### src/rtl/alu_pkg.sv
// Shared types for the pipelined ALU: operation encoding and flag bit positions.
package alu_pkg;

  typedef enum logic [2:0] {
    ALU_ADD = 3'd0,
    ALU_SUB = 3'd1,
    ALU_AND = 3'd2,
    ALU_OR  = 3'd3,
    ALU_XOR = 3'd4,
    ALU_SHL = 3'd5,
    ALU_SHR = 3'd6,
    ALU_SRA = 3'd7
  } alu_op_e;

  localparam int unsigned FLAG_Z = 0;
  localparam int unsigned FLAG_N = 1;
  localparam int unsigned FLAG_C = 2;
  localparam int unsigned FLAG_V = 3;

endpackage

### src/rtl/alu_exec.sv
// Combinational ALU core: (op, A, B) -> (result, {V,C,N,Z}).
module alu_exec
  import alu_pkg::*;
#(
  parameter int unsigned WIDTH = 8
) (
  input  alu_op_e          op_i,
  input  logic [WIDTH-1:0] a_i,
  input  logic [WIDTH-1:0] b_i,
  output logic [WIDTH-1:0] result_o,
  output logic [3:0]       flags_o
);

  localparam int unsigned SHW = $clog2(WIDTH);

  logic [SHW-1:0]   shamt;
  logic [WIDTH:0]   sum;
  logic [WIDTH:0]   diff;
  logic [WIDTH:0]   shl_full;
  logic [WIDTH:0]   shr_full;
  logic [WIDTH:0]   sra_full;
  logic [WIDTH-1:0] res;
  logic             carry;
  logic             ovf;

  assign shamt = b_i[SHW-1:0];
  assign sum   = {1'b0, a_i} + {1'b0, b_i};
  assign diff  = {1'b0, a_i} - {1'b0, b_i};

  // One guard bit on the exit side of each shift captures the last bit shifted
  // out; it is naturally 0 for a zero amount or once only fill bits leave.
  assign shl_full = {1'b0, a_i} << shamt;
  assign shr_full = {a_i, 1'b0} >> shamt;
  assign sra_full = $signed({a_i, 1'b0}) >>> shamt;

  always_comb begin
    res   = '0;
    carry = 1'b0;
    ovf   = 1'b0;
    unique case (op_i)
      ALU_ADD: begin
        res   = sum[WIDTH-1:0];
        carry = sum[WIDTH];
        ovf   = (a_i[WIDTH-1] == b_i[WIDTH-1]) && (sum[WIDTH-1] != a_i[WIDTH-1]);
      end
      ALU_SUB: begin
        res   = diff[WIDTH-1:0];
        carry = diff[WIDTH];
        ovf   = (a_i[WIDTH-1] != b_i[WIDTH-1]) && (diff[WIDTH-1] != a_i[WIDTH-1]);
      end
      ALU_AND: res = a_i & b_i;
      ALU_OR:  res = a_i | b_i;
      ALU_XOR: res = a_i ^ b_i;
      ALU_SHL: begin
        res   = shl_full[WIDTH-1:0];
        carry = shl_full[WIDTH];
      end
      ALU_SHR: begin
        res   = shr_full[WIDTH:1];
        carry = shr_full[0];
      end
      ALU_SRA: begin
        res   = sra_full[WIDTH:1];
        carry = sra_full[0];
      end
      default: res = '0;
    endcase
  end

  always_comb begin
    flags_o         = '0;
    flags_o[FLAG_Z] = (res == '0);
    flags_o[FLAG_N] = res[WIDTH-1];
    flags_o[FLAG_C] = carry;
    flags_o[FLAG_V] = ovf;
  end

  assign result_o = res;

endmodule

### src/rtl/pipelined_alu.sv
// Two-stage ALU pipeline: S1 holds the request, S2 holds the computed response.
// Both ends use valid/ready; back-pressure propagates combinationally from rsp_ready.
module pipelined_alu
  import alu_pkg::*;
#(
  parameter int unsigned WIDTH = 8,
  parameter int unsigned TAG_W = 4
) (
  input  logic             clk,
  input  logic             reset,
  input  logic             req_valid,
  output logic             req_ready,
  input  logic [WIDTH-1:0] operandA,
  input  logic [WIDTH-1:0] operandB,
  input  alu_op_e          opcode,
  input  logic [TAG_W-1:0] req_tag,
  output logic             rsp_valid,
  input  logic             rsp_ready,
  output logic [WIDTH-1:0] result,
  output logic [3:0]       flags,
  output logic [TAG_W-1:0] rsp_tag
);

  logic             s1_valid_q, s1_valid_d;
  alu_op_e          s1_op_q,    s1_op_d;
  logic [WIDTH-1:0] s1_a_q,     s1_a_d;
  logic [WIDTH-1:0] s1_b_q,     s1_b_d;
  logic [TAG_W-1:0] s1_tag_q,   s1_tag_d;

  logic             s2_valid_q, s2_valid_d;
  logic [WIDTH-1:0] s2_res_q,   s2_res_d;
  logic [3:0]       s2_flags_q, s2_flags_d;
  logic [TAG_W-1:0] s2_tag_q,   s2_tag_d;

  logic             adv1;
  logic             adv2;
  logic [WIDTH-1:0] exe_res;
  logic [3:0]       exe_flags;

  alu_exec #(
    .WIDTH(WIDTH)
  ) u_exec (
    .op_i     (s1_op_q),
    .a_i      (s1_a_q),
    .b_i      (s1_b_q),
    .result_o (exe_res),
    .flags_o  (exe_flags)
  );

  // A stage may advance when it is empty or the stage after it is advancing.
  assign adv2      = !s2_valid_q || rsp_ready;
  assign adv1      = !s1_valid_q || adv2;
  assign req_ready = adv1;

  always_comb begin
    s1_valid_d = s1_valid_q;
    s1_op_d    = s1_op_q;
    s1_a_d     = s1_a_q;
    s1_b_d     = s1_b_q;
    s1_tag_d   = s1_tag_q;
    s2_valid_d = s2_valid_q;
    s2_res_d   = s2_res_q;
    s2_flags_d = s2_flags_q;
    s2_tag_d   = s2_tag_q;

    if (adv1) begin
      s1_valid_d = req_valid;
      if (req_valid) begin
        s1_op_d  = opcode;
        s1_a_d   = operandA;
        s1_b_d   = operandB;
        s1_tag_d = req_tag;
      end
    end

    // Payload only changes on a real transfer so stalled outputs stay put.
    if (adv2) begin
      s2_valid_d = s1_valid_q;
      if (s1_valid_q) begin
        s2_res_d   = exe_res;
        s2_flags_d = exe_flags;
        s2_tag_d   = s1_tag_q;
      end
    end
  end

  always_ff @(posedge clk or negedge reset) begin
    if (!reset) begin
      s1_valid_q <= 1'b0;
      s1_op_q    <= ALU_ADD;
      s1_a_q     <= '0;
      s1_b_q     <= '0;
      s1_tag_q   <= '0;
      s2_valid_q <= 1'b0;
      s2_res_q   <= '0;
      s2_flags_q <= '0;
      s2_tag_q   <= '0;
    end else begin
      s1_valid_q <= s1_valid_d;
      s1_op_q    <= s1_op_d;
      s1_a_q     <= s1_a_d;
      s1_b_q     <= s1_b_d;
      s1_tag_q   <= s1_tag_d;
      s2_valid_q <= s2_valid_d;
      s2_res_q   <= s2_res_d;
      s2_flags_q <= s2_flags_d;
      s2_tag_q   <= s2_tag_d;
    end
  end

  assign rsp_valid = s2_valid_q;
  assign result    = s2_res_q;
  assign flags     = s2_flags_q;
  assign rsp_tag   = s2_tag_q;

endmodule

### config.mk
export PLATFORM = asap7
export DESIGN_NAME = pipelined_alu
export DESIGN_NICKNAME = d
export VERILOG_FILES = /design/src/rtl/alu_pkg.sv /design/src/rtl/alu_exec.sv /design/src/rtl/pipelined_alu.sv
export SDC_FILE = /design/constraint.sdc
export NUM_CORES = 1
export LEC_CHECK = 0
export BUFFER_PORTS_ARGS = -buffer_cell BUFx2_ASAP7_75t_R
export CAP_MARGIN = 20
export CORE_ASPECT_RATIO = 1.2
export CORE_MARGIN = 1.5
export CORE_UTILIZATION = 60
export CORNER = BC
export DETAILED_ROUTE_END_ITERATION = 8
export PLACE_DENSITY = 0.87
export RECOVER_POWER = 50
export SLEW_MARGIN = 20
export SYNTH_ARGS = -nofsm -noshare
export SYNTH_HDL_FRONTEND = slang
export SYNTH_SLANG_ARGS = --single-unit
### constraint.sdc
# times in ps, capacitances in fF
create_clock -name clk -period 850 [get_ports clk]
set_input_delay 42.5 -clock clk [delete_from_list [all_inputs] [get_ports clk]]
set_output_delay 42.5 -clock clk [all_outputs]
set_load 3 [all_outputs]
==> results of run 1 <==
[synthesized netlist by cell type]
master        n  area share, %
OAI21x1       8            1.7
XOR2x2        5            1.5
OR2x2        10            1.6
AO22x1        1           0.24
BUFx2        27            3.6
AOI21x1       5            1.1
AO211x2       1           0.43
AOI221x1      1           0.38
OR5x1         6            1.3
AND4x1        3           0.56
FAx1          2           0.75
INVx2         2           0.21
AND5x1        2           0.43
OA21x2       31            5.8
OR4x1        10            1.9
AND3x1       11            1.8
OA211x2      26            5.6
NOR3x1        1           0.29
TIEHIx1       1          0.080
DFFASRHQNx1  40             28
NOR2x1       35            5.6
AOI211x1      5            1.6
NAND3x1       2           0.59
OA33x2        1           0.27
AO21x1       40            6.4
BUFx3         5           0.80
AO221x1      12            3.2
NAND2x1      28            4.5
INVx1        36            2.9
OAI22x1       1           0.27
AND2x2       17            2.7
BUFx6f        2           0.54
AO32x1        3           0.64
BUFx12f       1           0.48
OA22x2        3           0.80
BUFx4f        3           0.64
AOI22x1       3           0.80
MAJx2        13            3.1
XNOR2x2      11            3.2
OR3x1        23            3.7
[worst register-to-register path, stage by stage (launching register included)]
cell	delay [ps]
DFFASRHQNx1	122
INVx1	70
NAND2x1	25
INVx1	14
FAx1	50
AND4x1	19
AO221x1	22
OR5x1	35
OR4x1	27
OR4x1	27
OR4x1	29
OAI21x1	7
[final cells by class]
class	count	share of cell area [%]
sequential	40	25.73
clock inverter	2	0.2969
inverter	38	2.870
tie	40	2.969
multi-input combinational	320	58.02
clock buffer	6	0.9154
timing repair buffer	44	5.443
tap	76	3.761
[per-stage QoR]
stage / total power, W / util (%)
final: 0.0003326 / 66.48
after global routing: 0.0003417 / 66.48
after CTS: 0.0003304 / 66.48
after detailed placement: 0.0002920 / 65.67
after global placement: 0.0002894 / 65.67
after floorplan: 0.0002701 / -
[where the power goes]
group	internal, W	leakage (nW)	switching (W)
Clock	0.0000150	0.500	0.0000250
Combinational	0.0000978	26.3	0.0000843
Sequential	0.0000789	4.68	0.0000317
Total	0.000192	31.5	0.000141
[metal layers]
layer / part of all wire, % / up-vias
M7: 0 / -
M6: 0 / 0
M1: - / 1609
M4: 13 / 47
M2: 32 / 2363
M5: 2.8 / 0
M3: 53 / 420
[worst min path at each step]
stage                    startpoint               endpoint  slack, ps
5_1_grt                   rsp_ready  rsp_valid$_DFFE_PN0P_          6
3_3_place_gp   flags[0]$_DFFE_PN0P_   flags[0]$_DFFE_PN0P_         38
3_5_place_dp   flags[0]$_DFFE_PN0P_   flags[0]$_DFFE_PN0P_         39
4_1_cts                   rsp_ready  rsp_valid$_DFFE_PN0P_          6
6_report                  rsp_ready  rsp_valid$_DFFE_PN0P_          7
2_1_floorplan                 reset   flags[0]$_DFFE_PN0P_         26
[cells by family (layout without fill, tap and decap cells)]
family / Yosys count / count (layout) / share of synthesized area, %
compound gates: 141 / 141 / 29.27
xor+xnor: 16 / 16 / 4.717
fa+ha+maj: 15 / 15 / 3.886
buf+inv: 76 / 90 / 9.193
flops: 40 / 40 / 27.87
other cells: 1 / 40 / 0.08041
simple gates: 148 / 148 / 24.98
[sequential cells by signal, summed over array words and instances (netlist names)]
signal / count
rsp_valid: 1
flags: 4
result: 7
s1_a_q: 8
s1_op_q: 3
s1_tag_q: 4
rsp_tag: 4
s1_valid_q: 1
s1_b_q: 8
==> qor.yml, run 1 <==
status: "finished, final reports clean"
die-area_um2: 157.0
holdPathStages: 2
num_io_pins: 45
m4_length_um: 154
worstReg2RegEnd: "flags[0]$_DFFE_PN0P_"
multi_input_area_um2: 34.19
drc: 0
core.rowCount: 38
wl_per_cell_um: 2.111
drtIter0Drc: 166
crit_type: "reg2reg"
clock-skew-final_ps: 3.660
power_leakage_nw: 31.49
io_buffers: 44
final_cell_mix: "BUFx2 (49), AO21x1 (40), DFFASRHQNx1 (40), TIEHIx1 (40), INVx1 (36)"
cts_hold_buffers: 0
yosysUniqueCellTypes: 40
wirelength_m2_um: 377
wl_m3_um: 628
cpPeakStageDelay_ps: 122
insertion_delay_ps: 41
use_m4_pct: 1.834
setup_violations: 0
grtUsageTotal_pct: 9.043
dieHeight_um: 13.43
num_vias: 4439
ctsResizeCount: 0
dp_hpwl_um: 886
cp_max_fo: 32
use_m2_pct: 20.03
cts_made_buffers: 5
fmax_mhz: 2172
syn_area_um2: 54.40
drv_cap: 0
setup_tns_ps: 0
grt-ovfl-total: 0
clock_sinks: 40
ys_warn_count: 1
n_antenna_cell: 0
pre_cts_ws_ps: 404.9
finalMaxSlewViolations: 0
ff2ff_path_depth: 11
layout_commonest_cell: "BUFx2"
fin_crit_sh_pct: 54.17
finalCriticalPeriod_ps: 460.4
cts_setup_buffers: 0
seq_area_um2: 15.16
ys_seq_area_share_pct: 27.87
cts_root_buf: "BUFx2"
die_w_um: 11.69
nNetsFinal: 518
ir_worst_vdd_mv: 1.555
dr.pass1.iters: 4
syn_area_per_cell_um2: 0.1245
r2r_slack_ps: 390
place_congestion: 0.5763
via_per_inst: 7.843
grt_max_degree: 47
fillers: 489
drive_gt1_share_pct: 35.10
use_m3_pct: 20.03
whs_ps: 6.582
cts_max_path_buffers: 2
critPathBufInv: 2
crit_top_cell: "OR4x1"
syn-instance-count: 437
grt_pass1_wl_um: 1886
cp-start-kind: "flop"
crit_chain: "INVx1 -> NAND2x1 -> INVx1 -> FAx1 -> AND4x1 -> AO221x1 -> OR5x1 -> OR4x1 -> OR4x1 -> OR4x1 -> OAI21x1"
cts_tree: "done"
area_growth_pct: 8.336
cp.arrival_ps: 487
rsz0062_at_grt: "false"
r2r_start: "s1_b_q[0]$_DFFE_PN0P_"
synth-seq-cells: 40
hp-class: "in2reg"
htreeDepth: 2
busiest_layer: "M2"
ant_nets: 0
fin_cells: 566
hold_violations: 0
finalWorstSetupSlack_ps: 389.6
cp_slowest_cell: "DFFASRHQNx1"
cp.required_ps: 877
routed_wl_um: 1195
worstSetupEndpoint: "flags[0]$_DFFE_PN0P_"
endpoint_kind: "flop"
cellPowerDensity_mw_per_mm2: 5644
critical-path-top-delay-family: "simple AND/OR/NAND/NOR gates"
worstSetupPathDepth: 11
first_global_vias: 3798
slew_headroom_pct: 42.50
placed_area_um2: 58.22
fin_area_um2: 58.93
core_area_um2: 88.65
start_util_pct: 61.37
critPathLaunch: "s1_b_q[0]$_DFFE_PN0P_"
clk_pin_slew_ps: 29
dp_cells: 558
worst_pin_slew_ps: 184.0
Note: power is estimated with default switching activity, not from simulation.
==> run 2: changes to the inputs <==
Clock period 850 ps to 470 ps, I/O delays scaled along.
==> run 2 against run 1 <==
The run now ends with hold timing unresolved. First-iteration DRC count up 45%. Die area unchanged. Setup slack worse by 290 ps. Worst hold slack got worse by 7.9 ps. Register-to-register slack got worse by 290 ps. Critical path depth down 1. Via count grew 3.8%. Clock-buffer cell count decreased by 1. Power up 81%. Largest cell class unchanged.
==> qor.yml, run 2 (same netlist as run 1, synthesis figures left out) <==
status: "finished, violations left"
violations: "hold timing"
crit_type: "reg2reg"
clock_sinks: 40  # unchanged
endpoint_kind: "flop"
cts_max_path_buffers: 2  # unchanged
drive_gt1_share_pct: 39.31  # +4.2 points
htreeDepth: 2  # unchanged
cp-start-kind: "flop"
drtIter0Drc: 241  # +45%
area_growth_pct: 12.87
crit_top_cell: "OR4x1"
hold_violations: 10  # +10
whs_ps: -1.321  # -7.903 ps
crit_chain: "BUFx3 -> INVx2 -> FAx1 -> AND4x1 -> AO221x1 -> OR5x1 -> OR4x1 -> OR4x1 -> OR4x1 -> OAI21x1"
routed_wl_um: 1231  # +3.0%
rsz0062_at_grt: "false"
hp-class: "in2async"
grt-ovfl-total: 0  # unchanged
worstSetupPathDepth: 10  # -1
fmax_mhz: 2706  # +25%
grt_max_degree: 47  # unchanged
grtUsageTotal_pct: 9.137  # +0.094 points
io_buffers: 44  # unchanged
finalCriticalPeriod_ps: 369.6  # -90.82 ps
cts_root_buf: "BUFx2"
drc: 0  # unchanged
num_vias: 4606  # +3.8%
insertion_delay_ps: 43  # +3 ps
dp_hpwl_um: 883.5  # -0.28%
core.rowCount: 38  # unchanged
pre_cts_ws_ps: 117.7  # -287.2 ps
fin_util_pct: 69.26  # +2.8 points
num_io_pins: 45  # unchanged
ant_nets: 0  # unchanged
finalMaxSlewViolations: 0  # unchanged
wl_m3_um: 638  # +1.6%
m4_length_um: 156  # +1.3%
ir_worst_vdd_mv: 3.003  # +93%
start_util_pct: 61.37  # unchanged
die-area_um2: 157.0  # unchanged
cts_tree: "done"
finalPower_w: 0.0006029  # +81%
ff2ff_path_depth: 10  # -1
first_global_vias: 4068  # +7.1%
finalWorstSetupSlack_ps: 100.4  # -289.2 ps
clock-skew-final_ps: 5.348  # +1.689 ps
critPathBufInv: 2  # unchanged
grt_pass1_wl_um: 1912  # +1.4%
die_w_um: 11.69  # unchanged
cts_setup_buffers: 0  # unchanged
cp_max_fo: 27  # -16%
cts_made_buffers: 5  # unchanged
layout_commonest_cell: "BUFx2"
cp.required_ps: 497  # -379 ps
power_leakage_nw: 33.02  # +4.9%
core_area_um2: 88.65  # unchanged
setup_violations: 0  # unchanged
place_congestion: 0.5722  # -0.71%
n_antenna_cell: 0  # unchanged
final_cell_mix: "BUFx2 (79), AO21x1 (40), DFFASRHQNx1 (40), TIEHIx1 (40), INVx1 (36)"
cp_slowest_cell: "FAx1"
setup_tns_ps: 0  # unchanged
worst_pin_slew_ps: 151.7  # -32.33 ps
slew_headroom_pct: 52.60  # +10 points
drv_cap: 0  # unchanged
ctsResizeCount: 0  # unchanged
dieHeight_um: 13.43  # unchanged
wl_per_cell_um: 2.052  # -2.8%
nNetsFinal: 552  # +6.6%
dr.pass1.iters: 4  # unchanged
critical-path-top-delay-family: "simple AND/OR/NAND/NOR gates"
cp.arrival_ps: 397  # -90 ps
clk_pin_slew_ps: 33  # +4 ps
wirelength_m2_um: 384  # +1.9%
cpPeakStageDelay_ps: 64  # -58 ps
via_per_inst: 7.677  # -2.1%
fin_crit_sh_pct: 78.64  # +24 points
cellPowerDensity_mw_per_mm2: 9820  # +74%
[run 2: cell types whose count changed in the layout (fill, tap and decap cells not counted), sizes merged]
cell,previous run,this run
BUF,50,83
INV,40,41
[run 2: through the flow]
stage | std cells | instance area, um^2
2_1_floorplan | 476 | 56.10
3_3_place_gp | 562 | 58.57
3_5_place_dp | 562 | 58.57
4_1_cts | 596 | 61.10
5_1_grt | 600 | 61.40
6_report | 600 | 61.40
[run 2: final timing paths]
path	slack, ps	startpoint	to
worst max-delay path	100	s1_b_q[1]$_DFFE_PN0P_	flags[0]$_DFFE_PN0P_
worst min-delay path	-1	reset	s1_a_q[6]$_DFFE_PN0P_
worst max register to register	100	s1_b_q[1]$_DFFE_PN0P_	flags[0]$_DFFE_PN0P_
worst min register to register	38	flags[3]$_DFFE_PN0P_	flags[3]$_DFFE_PN0P_
max in group asynchronous	439	reset	result[4]$_DFFE_PN0P_
min in group clk	0.9	opcode[1]	s1_op_q[1]$_DFFE_PN0P_
[run 2: final cells by class]
type	instances	area, um^2
clock buffer	5	0.3645
fill	464	27.25
clock inverter	3	0.2770
tie	40	1.750
sequential	40	15.16
timing repair buffer	78	5.745
inverter	38	1.691
tap	76	2.216
multi-input combinational	320	34.19
[run 2: timing repair]
item,4_1_cts,5_1_grt
hold endpoints to repair,25,4
setup endpoints to repair,0,0
hold buffers,26,4
[run 2: power by group]
group | leakage (nW) | total [W] | switching [W] | internal [W]
logic | 27.9 | 0.000347 | 0.000166 | 0.000180
registers | 4.68 | 0.000187 | 0.0000447 | 0.000143
clock network | 0.429 | 0.0000689 | 0.0000492 | 0.0000197
[run 2: metal layers]
metal  share of wire [%]  GRT usage (%)  vias up
M1                     -              -     1677
M2                    31          19.48     2448
M3                    52          19.51      419
M4                    13          2.599       60
M5                   4.1          2.685        2
M6                     0              0        0
M7                     0              0        -
